===== src/rtl/fp16_unpack.sv =====
// FP16 unpack stage feeding the digit-by-digit square-root core.
// Classifies one binary16 word, normalises subnormals one bit per clock and strobes n_valid.
module fp16_unpack #(
  parameter int BIAS = 15
) (
  input  logic              clk,
  input  logic              rst,
  input  logic              enable,
  input  logic              in_valid,
  input  logic [15:0]       in_data,
  output logic              in_ready,
  input  logic              done_in,
  output logic              n_valid,
  output logic              is_nan_out,
  output logic              is_pinf_out,
  output logic              is_ninf_out,
  output logic              is_num_out,
  output logic              is_zero_out,
  output logic [10:0]       mant_out,
  output logic signed [6:0] exp_out
);

  typedef enum logic [1:0] {
    IDLE,
    NORM,
    ISSUE,
    WAIT
  } state_t;

  state_t             state_q, state_d;
  logic               nValid_q, nValid_d;
  logic               isNan_q, isNan_d;
  logic               isPinf_q, isPinf_d;
  logic               isNinf_q, isNinf_d;
  logic               isNum_q, isNum_d;
  logic               isZero_q, isZero_d;
  logic [10:0]        mant_q, mant_d;
  logic signed [6:0]  exp_q, exp_d;

  logic               inSign;
  logic [4:0]         inExp;
  logic [9:0]         inFrac;
  logic               expAllOnes;
  logic               expAllZeros;
  logic               fracIsZero;

  assign inSign      = in_data[15];
  assign inExp       = in_data[14:10];
  assign inFrac      = in_data[9:0];
  assign expAllOnes  = (inExp == 5'h1f);
  assign expAllZeros = (inExp == 5'h00);
  assign fracIsZero  = (inFrac == 10'h000);

  assign in_ready = (state_q == IDLE) && enable && !rst;

  always_comb begin
    state_d  = state_q;
    nValid_d = 1'b0;
    isNan_d  = isNan_q;
    isPinf_d = isPinf_q;
    isNinf_d = isNinf_q;
    isNum_d  = isNum_q;
    isZero_d = isZero_q;
    mant_d   = mant_q;
    exp_d    = exp_q;

    case (state_q)
      IDLE: begin
        if (in_valid) begin
          isNan_d  = 1'b0;
          isPinf_d = 1'b0;
          isNinf_d = 1'b0;
          isNum_d  = 1'b0;
          isZero_d = 1'b0;
          mant_d   = 11'h000;
          exp_d    = 7'sd0;
          state_d  = ISSUE;
          nValid_d = 1'b1;
          if (expAllOnes && !fracIsZero) begin
            isNan_d = 1'b1;
          end else if (expAllOnes) begin
            isPinf_d = !inSign;
            isNinf_d = inSign;
          end else if (expAllZeros && fracIsZero) begin
            isNum_d  = 1'b1;
            isZero_d = 1'b1;
          end else if (inSign) begin
            // Negative nonzero finite: left unclassified so the root stage yields NaN.
            isNum_d = 1'b0;
          end else if (expAllZeros) begin
            isNum_d  = 1'b1;
            mant_d   = {1'b0, inFrac};
            exp_d    = 7'(1 - BIAS);
            state_d  = NORM;
            nValid_d = 1'b0;
          end else begin
            isNum_d = 1'b1;
            mant_d  = {1'b1, inFrac};
            exp_d   = $signed({2'b00, inExp}) - 7'(BIAS);
          end
        end
      end

      NORM: begin
        mant_d = {mant_q[9:0], 1'b0};
        exp_d  = exp_q - 7'sd1;
        if (mant_q[9] || (mant_q == 11'h000)) begin
          state_d  = ISSUE;
          nValid_d = 1'b1;
        end
      end

      ISSUE: begin
        state_d = WAIT;
      end

      WAIT: begin
        if (done_in) begin
          state_d = IDLE;
        end
      end

      default: begin
        state_d = IDLE;
      end
    endcase
  end

  // A low enable behaves like reset but takes effect on the clock edge.
  always_ff @(posedge clk or posedge rst) begin
    if (rst) begin
      state_q  <= IDLE;
      nValid_q <= 1'b0;
      isNan_q  <= 1'b0;
      isPinf_q <= 1'b0;
      isNinf_q <= 1'b0;
      isNum_q  <= 1'b0;
      isZero_q <= 1'b0;
      mant_q   <= 11'h000;
      exp_q    <= 7'sd0;
    end else if (!enable) begin
      state_q  <= IDLE;
      nValid_q <= 1'b0;
      isNan_q  <= 1'b0;
      isPinf_q <= 1'b0;
      isNinf_q <= 1'b0;
      isNum_q  <= 1'b0;
      isZero_q <= 1'b0;
      mant_q   <= 11'h000;
      exp_q    <= 7'sd0;
    end else begin
      state_q  <= state_d;
      nValid_q <= nValid_d;
      isNan_q  <= isNan_d;
      isPinf_q <= isPinf_d;
      isNinf_q <= isNinf_d;
      isNum_q  <= isNum_d;
      isZero_q <= isZero_d;
      mant_q   <= mant_d;
      exp_q    <= exp_d;
    end
  end

  assign n_valid     = nValid_q;
  assign is_nan_out  = isNan_q;
  assign is_pinf_out = isPinf_q;
  assign is_ninf_out = isNinf_q;
  assign is_num_out  = isNum_q;
  assign is_zero_out = isZero_q;
  assign mant_out    = mant_q;
  assign exp_out     = exp_q;

endmodule


===== config.mk =====
export PLATFORM = ihp-sg13g2
export DESIGN_NAME = fp16_unpack
export DESIGN_NICKNAME = d
export VERILOG_FILES = /design/src/rtl/fp16_unpack.sv
export SDC_FILE = /design/constraint.sdc
export NUM_CORES = 1
export LEC_CHECK = 0
export ABC_AREA = 0
export ABC_CLOCK_PERIOD_IN_PS = 1100
export BUFFER_PORTS_ARGS = -buffer_cell sg13g2_buf_2
export CAP_MARGIN = 20
export CORE_MARGIN = 25
export CORE_UTILIZATION = 26
export CTS_CLUSTER_DIAMETER = 60
export DETAILED_ROUTE_END_ITERATION = 16
export GPL_ROUTABILITY_DRIVEN = 0
export SYNTH_ARGS = -nofsm -noshare
export SYNTH_HDL_FRONTEND = slang
export SYNTH_SLANG_ARGS = --single-unit

===== constraint.sdc =====
create_clock -name clk -period 1.1 [get_ports clk]
set_input_delay 0.11 -clock clk [delete_from_list [all_inputs] [get_ports clk]]
set_output_delay 0.11 -clock clk [all_outputs]
set_load 0.01 [all_outputs]

* Yosys cells after proc, flatten, opt, wreduce, memory -nomap -nowiden
Cells that the tools add are included.
** Storage, ports and cells
- Logic and storage cells :: 98
- Output and inout port bits :: 25
- Register bits after elaboration :: 26
** Cells by class
- Mux-type cells :: 62
- Eq/ne operators :: 10
- Reductions and logical operators :: 15
- Add/sub/neg operators :: 2
** Operators by type and width (number)
- 2-to-1 mux 11 bit :: 7
- 2-to-1 mux 7 bit :: 7
- 2-to-1 mux 1 bit :: 35
- case mux 11 bit (2 select lines) :: 1
- 2-to-1 mux 2 bit :: 9
- case mux 7 bit (2 select lines) :: 1
- logical NOT 11 bit :: 1
- logical NOT 10 bit :: 1
- inequality test 3 bit (second input constant) :: 3
- case mux 2 bit (4 select lines) :: 1
- subtractor 7 x 2 -> 7 bit (second input constant) :: 1
- subtractor 5 x 4 -> 6 bit (second input constant) :: 1
- == test 5 bit (second input constant) :: 1
- logical NOT 5 bit :: 1
- == test 2 bit (second input constant) :: 2
- logical AND 1 bit :: 4
- inequality test 2 x 1 -> 1 bit (second input constant) :: 2
- AND reduction 2 bit :: 2
- logical NOT 1 bit :: 3
- inequality test 3 x 1 -> 1 bit (second input constant) :: 1
- AND reduction 3 bit :: 1
- == test 2 x 1 -> 1 bit (second input constant) :: 1
- logical NOT 2 bit :: 1
- case mux 1 bit (2 select lines) :: 1
- logical OR 1 bit :: 1

* Logic depth before layout (Yosys ltp)
Gate-level depths: netlist of the first run.
- Depth after elaboration :: 9
- Mapped depth :: 7
- Mapped depth without buffers :: 5

* Least setup slack after synthesis of the first run
No wires, ideal clock.
- Path kind :: reg-to-reg
- Start point :: register exp_q[0], in the netlist exp_out[0]
- End point :: register exp_q[6], in the netlist exp_out[6]
- Setup slack :: 0.168 ns
- Clock period less this slack :: 0.932 ns
- Cell stages (with the launch flop) :: 6
- Library setup time :: 0.118 ns
- Data arrival time :: 0.813 ns
- Required time :: 0.982 ns
- Path through :: dfrbpq_1 -> nor4_2 -> nor2b_2 -> nand2_1 -> or3_1 -> nand3_1
** On the way
- Cells in the longest elaborated chain, start to end :: 3
** RTL lines
- from (decl) :: RTL line 38 : logic signed [6:0] exp_q, exp_d;
- from (signal assigned) :: RTL line 160 : exp_q <= exp_d;
- subtractor 7 x 2 -> 7 bit :: RTL line 106 : exp_d = exp_q - 7'sd1;
- case mux 7 bit (2 select lines) :: RTL line 67 : case (state_q)
- 2-to-1 mux 7 bit :: RTL line 141 : end else if (!enable) begin
No other way between the ends.
A chain may end at the register's enable or synchronous reset.

* Worst setup path in the final report of the first run
- Start point :: register state_q[0]
- End point :: register exp_q[5], in the netlist exp_out[5]
** On the way
- Cells in the longest elaborated chain, start to end :: 3
- Elaborated cells between the ends (all ways) :: 7
- Those cells by class :: eq/ne: 3; mux: 2; reduce/logical: 2
** RTL lines
- from (decl) :: RTL line 30 : state_t state_q, state_d;
- from (signal assigned) :: RTL line 152 : state_q <= state_d;
- == test 2 x 1 -> 1 bit / logical NOT 2 bit (equally long branches) :: RTL line 67
- case mux 7 bit (2 select lines), or another cell as far along :: RTL line 67
- 2-to-1 mux 7 bit / AND reduction 2 bit (equally long branches)
Parallel ways exist; a longest one is shown, timed or not.

==> out/qor.yml, run 1 <==
fp.dieArea_um2: 23400
cp-startpoint: "state_q[0]"
min_from: "in_data[1]"
timing_hold_violations_final: 0
drt_iter0_drc: 124
drv_slew: 0
tritoncts: "built"
r2r_start: "state_q[0]"
via_count: 1522
portion_of_the_post_synthesis_area_used_by_sequential_elements_pct: 46.1
syn-num-nets: 199
grt.busiest_layer: "Metal2"
via_per_inst: 6.04
drtPass1Iterations: 4
grt_util_metal2_pct: 10.2
power.ir.vdd_worst_uv: 5730
ys_dominant_reg_cell: "dfrbpq_1"
netlist_instances: 178
fin_crit_sh_pct: 96.0
grt_residual_overflow: 0
worstSkewPairLatency_ns: 0.20
worst_margin_slew_ns: 0.216
final.setup.tns_ns: 0
cts-root-to-sink-buffers: 2
top_level_ports: 46
h-tree-depth: 2
die_h_um: 153
well_tap_count: 0
period_minus_slack_ns: 1.06
layout-drive-gt1-share_pct: 29.4
layout_common_cells: "buf_2 (52), dfrbpq_1 (26), o21ai_1 (24), buf_1 (22), inv_1 (20)"
diodes: 0
detailroute.wirelength.metal4_um: 161
area_growth_syn_to_layout_pct: 22.9
drt-total-wl_mm: 6.89
final.fill_count: 676
design.core.area_um2: 10000
grt_max_degree: 9
cts.hold.buffers_added: 0
placedInstanceArea_um2: 3290
timing.slew.headroom_pct: 91.4
number_of_distinct_standard_cells_referenced_by_the_synthesized_netlist: 33
post_synth.cell_area_avg_um2: 15.5
routedLengthmetal2_mm: 3.77
setup_viol: 0
timing.setup.critical_path_class: "register to register"
cp-start-kind: "register"
cp.required_ns: 1.18
cts_root_buffer: "buf_4"
utilization_of_the_core_after_routing_pct: 33.8
drt_drc_violations_left: 0
worstPathMaxFanout: 7
timing.critical_path.to_type: "register"
fanout_violations: 0
grt_antenna_before_repair: 0
die_width_um: 153
dp.final_hpwl_mm: 5.65
max_freq_ghz: 0.947
synth-warning-count: 1
numCtsBuffers: 5
run_status: "completed"
critPathArrivalTime_ns: 1.13
power.density_cell_area_nw_per_um2: 639
fin_hold_ws_ns: 0.0941
place.port_buffers: 45
metal4_usage_pct: 0
use_metal3_pct: 6.30
clock_sinks: 26
finalInstanceArea_um2: 3390
grt_first_pass_wirelength_mm: 10.4
power.static_leakage_nw: 428
fin_nets: 273
avg_wl_per_cell_um: 27.3
postRouteAntennaNets: 0
dr_wl_metal3_mm: 2.96
fp-row-count: 26
floorplan.initialDensity_pct: 27.5
synth-seq-cells: 26
timing.max_cap.violations: 0
hold_class: "primary input to register"
clk_pin_slew_worst_paths_ns: 0.05
track_usage_pct: 4.02
netlist_area_um2: 2760
mostFrequentLayoutCell: "buf_2"
finClkSkew_ns: 0.00622
vias_in_the_first_global_route: 1576
metrics by stage:
stage          instances  setup WS [ns]  total power [mW]
5_1_grt              252        -0.0108              2.27
3_5_place_dp         245        -0.0310              1.80
6_report             252         0.0435              2.17
4_1_cts              252        0.00827              2.18
2_1_floorplan        178          0.168              1.64
3_3_place_gp         245        -0.0421              1.80
flip-flops by register name, indices dropped and copies added, names as in the netlist:
name         count
n_valid          1
is_ninf_out      1
is_nan_out       1
mant_out        11
state_q          2
is_zero_out      1
is_pinf_out      1
exp_out          7
is_num_out       1
repair_timing:
action | CTS | global route
setup endpoints to repair | 0 | 17
setup buffers | 0 | 0
resized for setup | 0 | 6
per-layer routing:
layer | part of all wire [%] | vias up
Metal1 | - | 800
Metal3 | 43 | 37
Metal2 | 55 | 685
Metal5 | 0 | -
Metal4 | 2.3 | 0
final timing paths:
check                      cells after the start          end  slack (ns)
max                                            6   exp_out[5]        0.04
max reg2reg                                    6   exp_out[5]        0.04
max in group asynchronous                      3   exp_out[5]        0.58
min                                            3  mant_out[1]        0.09
min reg2reg                                    2  is_ninf_out        0.31
min in group asynchronous                      2   state_q[0]        0.30
where the power goes:
group | total, mW | switching, mW | internal (mW)
logic | 0.395 | 0.226 | 0.169
registers | 1.39 | 0.0327 | 1.36
clock network | 0.377 | 0.203 | 0.174
total | 2.17 | 0.461 | 1.71
cells in the mapped netlist, types with 6 or more instances:
library cell	number	share of area (%)
nor4_1	7	2.8
a22oi_1	13	5.1
inv_1	18	3.5
o21ai_1	24	7.9
nor3_1	7	2.3
nor2_1	10	2.6
nor2b_1	6	2.0
dfrbpq_1	26	46
nand3_1	9	3.0
nand2_1	13	3.4
a21oi_1	8	2.6
worst max-delay path, cell delays in order (launching register included):
cell and delay (ns):
dfrbpq_1 0.19, buf_2 0.11, nand2b_1 0.12, nor4_2 0.18, inv_1 0.07, or4_2 0.23
nand3_1 0.05
layout make-up:
| cell class | instances | area [um2] | area share (%) |
|---|---|---|---|
| multi-input combinational | 125 | 1280 | 37.8 |
| sequential | 26 | 1270 | 37.5 |
| timing repair buffer | 75 | 646 | 19.0 |
| inverter | 19 | 109 | 3.21 |
| clock buffer | 5 | 72.6 | 2.14 |
| clock inverter | 2 | 10.9 | 0.321 |
cell families (layout without fill, tap and decap cells):
family          after synthesis  count (layout)  synth area share, %
compound gates               50              50                 18.2
xor+xnor                      4               4                 2.10
buf+inv                      27             101                 8.15
flops                        26              26                 46.1
simple gates                 71              71                 25.4
Power figures use the tool's default switching activity.
==> run 2, diff against run 1 <==
BUFFER_PORTS_ARGS = -buffer_cell sg13g2_buf_4   (was -buffer_cell sg13g2_buf_2)
==> run 2 against run 1 <==
Effect of this change: sequential share of layout area fell by 2.8 points; sequential cell count unchanged; maximum frequency is 1.5% higher; hold slack got worse by 0.0061 ns; wire length is 0.71% lower; largest cell class unchanged; utilization up 2.9 points; highest routed layer unchanged.
==> out/qor.yml, run 2 (synthesized netlist as in run 1, its figures left out) <==
run_status: "completed"
diodes: 0
worstPathMaxFanout: 5
drt-total-wl_mm: 6.84
finish.cell_count_without_fillers: 252
period_minus_slack_ns: 1.04
finClkSkew_ns: 0.00522
power.density_cell_area_nw_per_um2: 604
floorplan.initialDensity_pct: 27.5
grt_first_pass_wirelength_mm: 10.5
hold_class: "primary input to register"
fin_crit_sh_pct: 94.6
worst_margin_slew_ns: 0.237
timing.setup.critical_path_class: "register to register"
mostFrequentLayoutCell: "buf_4"
layout_common_cells: "buf_4 (52), o21ai_1 (24), dfrbpq_1 (24), buf_1 (21), inv_1 (20)"
postRouteAntennaNets: 0
drt_iter0_drc: 83
finalInstanceArea_um2: 3680
drv_slew: 0
setup_viol: 0
well_tap_count: 0
cts.hold.buffers_added: 0
max_freq_ghz: 0.961
multi_input_comb_area_um2: 1300
dp.final_hpwl_mm: 5.61
register_area_um2: 1280
power.static_leakage_nw: 419
clk_pin_slew_worst_paths_ns: 0.05
track_usage_pct: 3.98
numCtsBuffers: 5
die_width_um: 153
design.core.area_um2: 10000
power.ir.vdd_worst_uv: 7100
via_per_inst: 5.95
final.fill_count: 665
grt_setup_unrepaired: "yes"
cp.required_ns: 1.18
die_h_um: 153
cp-start-kind: "register"
grt_max_degree: 9
critPathArrivalTime_ns: 1.12
clock_sinks: 26
timing.max_cap.violations: 0
cts_root_buffer: "buf_4"
layout-drive-gt1-share_pct: 31.3
fp.dieArea_um2: 23400
drt_drc_violations_left: 0
top_level_ports: 46
h-tree-depth: 2
fp-row-count: 26
largest_reg_flops: 11
worst_path_max_stage_delay_ns: 0.22
area_growth_syn_to_layout_pct: 33.2
worstSkewPairLatency_ns: 0.19
placedInstanceArea_um2: 3530
drtPass1Iterations: 4
cpLargestDelayFamily: "simple AND/OR/NAND/NOR gates"
tritoncts: "built"
via_count: 1499
fin_nets: 273
timing.slew.headroom_pct: 90.6
grt_antenna_before_repair: 0
fanout_violations: 0
vias_in_the_first_global_route: 1525
timing_hold_violations_final: 0
timing.critical_path.to_type: "register"
avg_wl_per_cell_um: 27.1
grt_residual_overflow: 0
place.port_buffers: 45
path_cells: "buf_8 > nand2b_2 > nor4_2 > inv_1 > or4_2 > nand3_1"
cts-root-to-sink-buffers: 2
dpl.cell_count: 244
slowest_stage: "or4_2"
cp_num_buf_inv: 2
-- run 2: layout make-up --
cell class | count | share of cell area, %
multi-input cells | 125 | 35.3
flip-flops and latches | 26 | 34.7
inverters | 19 | 2.96
clock buffers | 5 | 1.97
clock inverters | 2 | 0.296
repair buffers | 75 | 24.8
-- run 2: metal layers --
| layer | track usage, % | wire, um | part of all wire [%] |
|---|---|---|---|
| Metal2 | 10.3 | 3830 | 56 |
| Metal3 | 6.11 | 2900 | 42 |
| Metal4 | 0 | 115 | 1.7 |
| Metal5 | 0 | 0 | 0 |
-- run 2: worst min-delay path, cell delays in order --
cell and delay [ns]:
buf_4 0.06, inv_1 0.03, o21ai_1 0.05
-- run 2: repair_timing --
| item | in CTS | in global routing |
|---|---|---|
| setup buffers | 0 | 1 |
| setup endpoints to repair | 0 | 16 |
| resized for setup | 0 | 10 |
-- run 2: stage by stage --
step                      power, mW  hold slack (ns)  utilization (%)  setup TNS, ns  worst slack [ns]
final                          2.22           0.0880             36.6              0            0.0596
after global routing           2.32           0.0866             36.6       -0.00229          -0.00229
after CTS                      2.21           0.0852             36.0              0            0.0259
after detailed placement       1.84            0.290             35.1        -0.0368           -0.0166
after global placement         1.84            0.290             35.1         -0.116           -0.0308
after floorplan                1.64            0.220                -              0             0.168
-- run 2: worst paths after layout --
path                       slack (ns)       start  depth (start not counted)          end
setup / recovery                 0.06  state_q[0]                          6   exp_out[5]
hold / removal                   0.09  in_data[4]                          3  mant_out[4]
setup reg to reg                 0.06  state_q[0]                          6   exp_out[5]
hold reg to reg                  0.31  is_num_out                          2   is_num_out
max in group asynchronous        0.61         rst                          4  mant_out[7]
min in group asynchronous        0.15         rst                          2   state_q[1]
-- run 2: where the power goes --
| group | internal (mW) | switching, mW |
|---|---|---|
| logic | 0.216 | 0.221 |
| registers | 1.36 | 0.0393 |
| clock network | 0.174 | 0.209 |
==> run 3, diff against run 2 <==
CORE_ASPECT_RATIO = 1.25   (was default)
==> run 3 against run 2 <==
Effect of this change: sequential power hardly changed; final area is 0.74% lower; global-route usage is 0.14 points higher; hold slack worse by 0.0020 ns; critical path depth is 1 lower.
==> out/qor.yml, run 3 (synthesized netlist as in run 1, its figures left out) <==
cts.hold.buffers_added: 0
layout-drive-gt1-share_pct: 31.0
period_minus_slack_ns: 1.00
grt_antenna_before_repair: 0
tritoncts: "built"
timing.critical_path.to_type: "register"
power.density_cell_area_nw_per_um2: 607
h-tree-depth: 2
design.core.area_um2: 10400
finClkSkew_ns: 0.00453
final.setup.tns_ns: 0
max_freq_ghz: 0.996
timing_hold_violations_final: 0
fin_crit_sh_pct: 91.3
avg_wl_per_cell_um: 26.8
cp-startpoint: "state_q[1]"
utilization_of_the_core_after_routing_pct: 35.1
clk_pin_slew_worst_paths_ns: 0.05
worstReg2RegEnd: "mant_out[6]"
r2r_start: "state_q[1]"
grt_first_pass_wirelength_mm: 10.5
floorplan.initialDensity_pct: 26.6
largest_reg_flops: 11
area_growth_syn_to_layout_pct: 32.3
dpl.cell_count: 241
drv_slew: 0
fin_hold_ws_ns: 0.0860
timing.reg2reg.setup_slack_ns: 0.1
cts_root_buffer: "buf_4"
power.static_leakage_nw: 441
hold_class: "primary input to register"
drtPass1Iterations: 4
p_comb_share_pct: 19.5
worstSkewPairLatency_ns: 0.20
layout_common_cells: "buf_4 (50), buf_1 (25), o21ai_1 (24), dfrbpq_1 (22), inv_1 (20)"
multi_input_comb_area_um2: 1300
fp-row-count: 30
diodes: 0
detailroute.wirelength.metal4_um: 228
cts-root-to-sink-buffers: 2
mostFrequentLayoutCell: "buf_4"
timing.setup.critical_path_class: "register to register"
track_usage_pct: 4.12
via_count: 1521
net_switching_component_of_the_power_mw: 0.466
switching_share_of_power_pct: 21.0
clkPwrFrac_pct: 17.1
well_tap_count: 0
setup_viol: 0
post-place-ws_ns: 0.0589
fin_ws_ns: 0.0957
power.ir.vdd_worst_uv: 14500
drt_drc_violations_left: 0
dr_wl_metal3_mm: 3.02
grt_residual_overflow: 0
finish.cell_count_without_fillers: 252
numCtsBuffers: 5
die_h_um: 165
power.sequential.fraction_pct: 63.4
ff2ff_path_depth: 5
finalInstanceArea_um2: 3650
internal_power_mw: 1.75
run_status: "completed"
drt_iter0_drc: 99
fanout_violations: 0
top_level_ports: 46
via_per_inst: 6.04
postRouteAntennaNets: 0
final.fill_count: 693
grt_max_degree: 9
routedLengthmetal2_mm: 3.52
vias_in_the_first_global_route: 1608
timing.max_cap.violations: 0
place.port_buffers: 45
die_width_um: 142
cp.required_ns: 1.17
worstPathMaxFanout: 5
fp.dieArea_um2: 23500
worst_margin_slew_ns: 0.232
fin_nets: 273
critPathArrivalTime_ns: 1.07
clock_sinks: 26
placedInstanceArea_um2: 3490
timing.slew.headroom_pct: 90.8
dp.final_hpwl_mm: 5.68
design_power_total_mw: 2.22
register_area_um2: 1280
cp-start-kind: "register"
drt-total-wl_mm: 6.77
worstSetupEndpoint: "mant_out[6]"
run 3: cell count changes in the layout (fill, tap and decap cells not counted), moves of 2 or more:
cell,delta
dfrbpq_1,-2
buf_1,+4
buf_4,-2
dfrbpq_2,+2
run 3: worst min path at each step:
stage,start,end,slack (ns),cells after the start
finish,in_data[1],mant_out[1],0.09,3
global route,in_data[8],mant_out[8],0.07,3
CTS,in_data[1],mant_out[1],0.08,3
detailed placement,in_data[4],mant_out[4],0.29,3
global placement,is_num_out,is_num_out,0.29,2
floorplan,in_data[9],mant_out[9],0.22,2
run 3: cell type report:
type,count,share of cell area [%]
inverters,19,2.98
flip-flops and latches,26,35.1
clock inverters,2,0.298
repair buffers,75,24.1
clock buffers,5,1.99
multi-input cells,125,35.6
run 3: timing repair:
action | in CTS | in global routing
resized for setup | 0 | 12
setup endpoints to repair | 0 | 15
setup buffers | 0 | 4
run 3: critical path, stage by stage (launching register included):
cell and delay (ns):
dfrbpq_2 0.23, buf_2 0.11, nor4_2 0.17, nand2_1 0.14, buf_1 0.14, o21ai_1 0.10
run 3: power groups by stage:
stage                     registers, mW  clock network, mW  logic [mW]
after global routing               1.41              0.431       0.481
final                              1.41              0.379       0.431
after global placement             1.42                  0       0.415
after floorplan                    1.43                  0       0.213
after detailed placement           1.42                  0       0.421
after CTS                          1.40              0.388       0.422
run 3: per-layer routing:
metal	up-vias	GRT usage, %	share of wire, %
Metal1	807	-	-
Metal2	678	10.6	52
Metal3	36	6.40	45
Metal4	0	0	3.4
Metal5	-	0	0
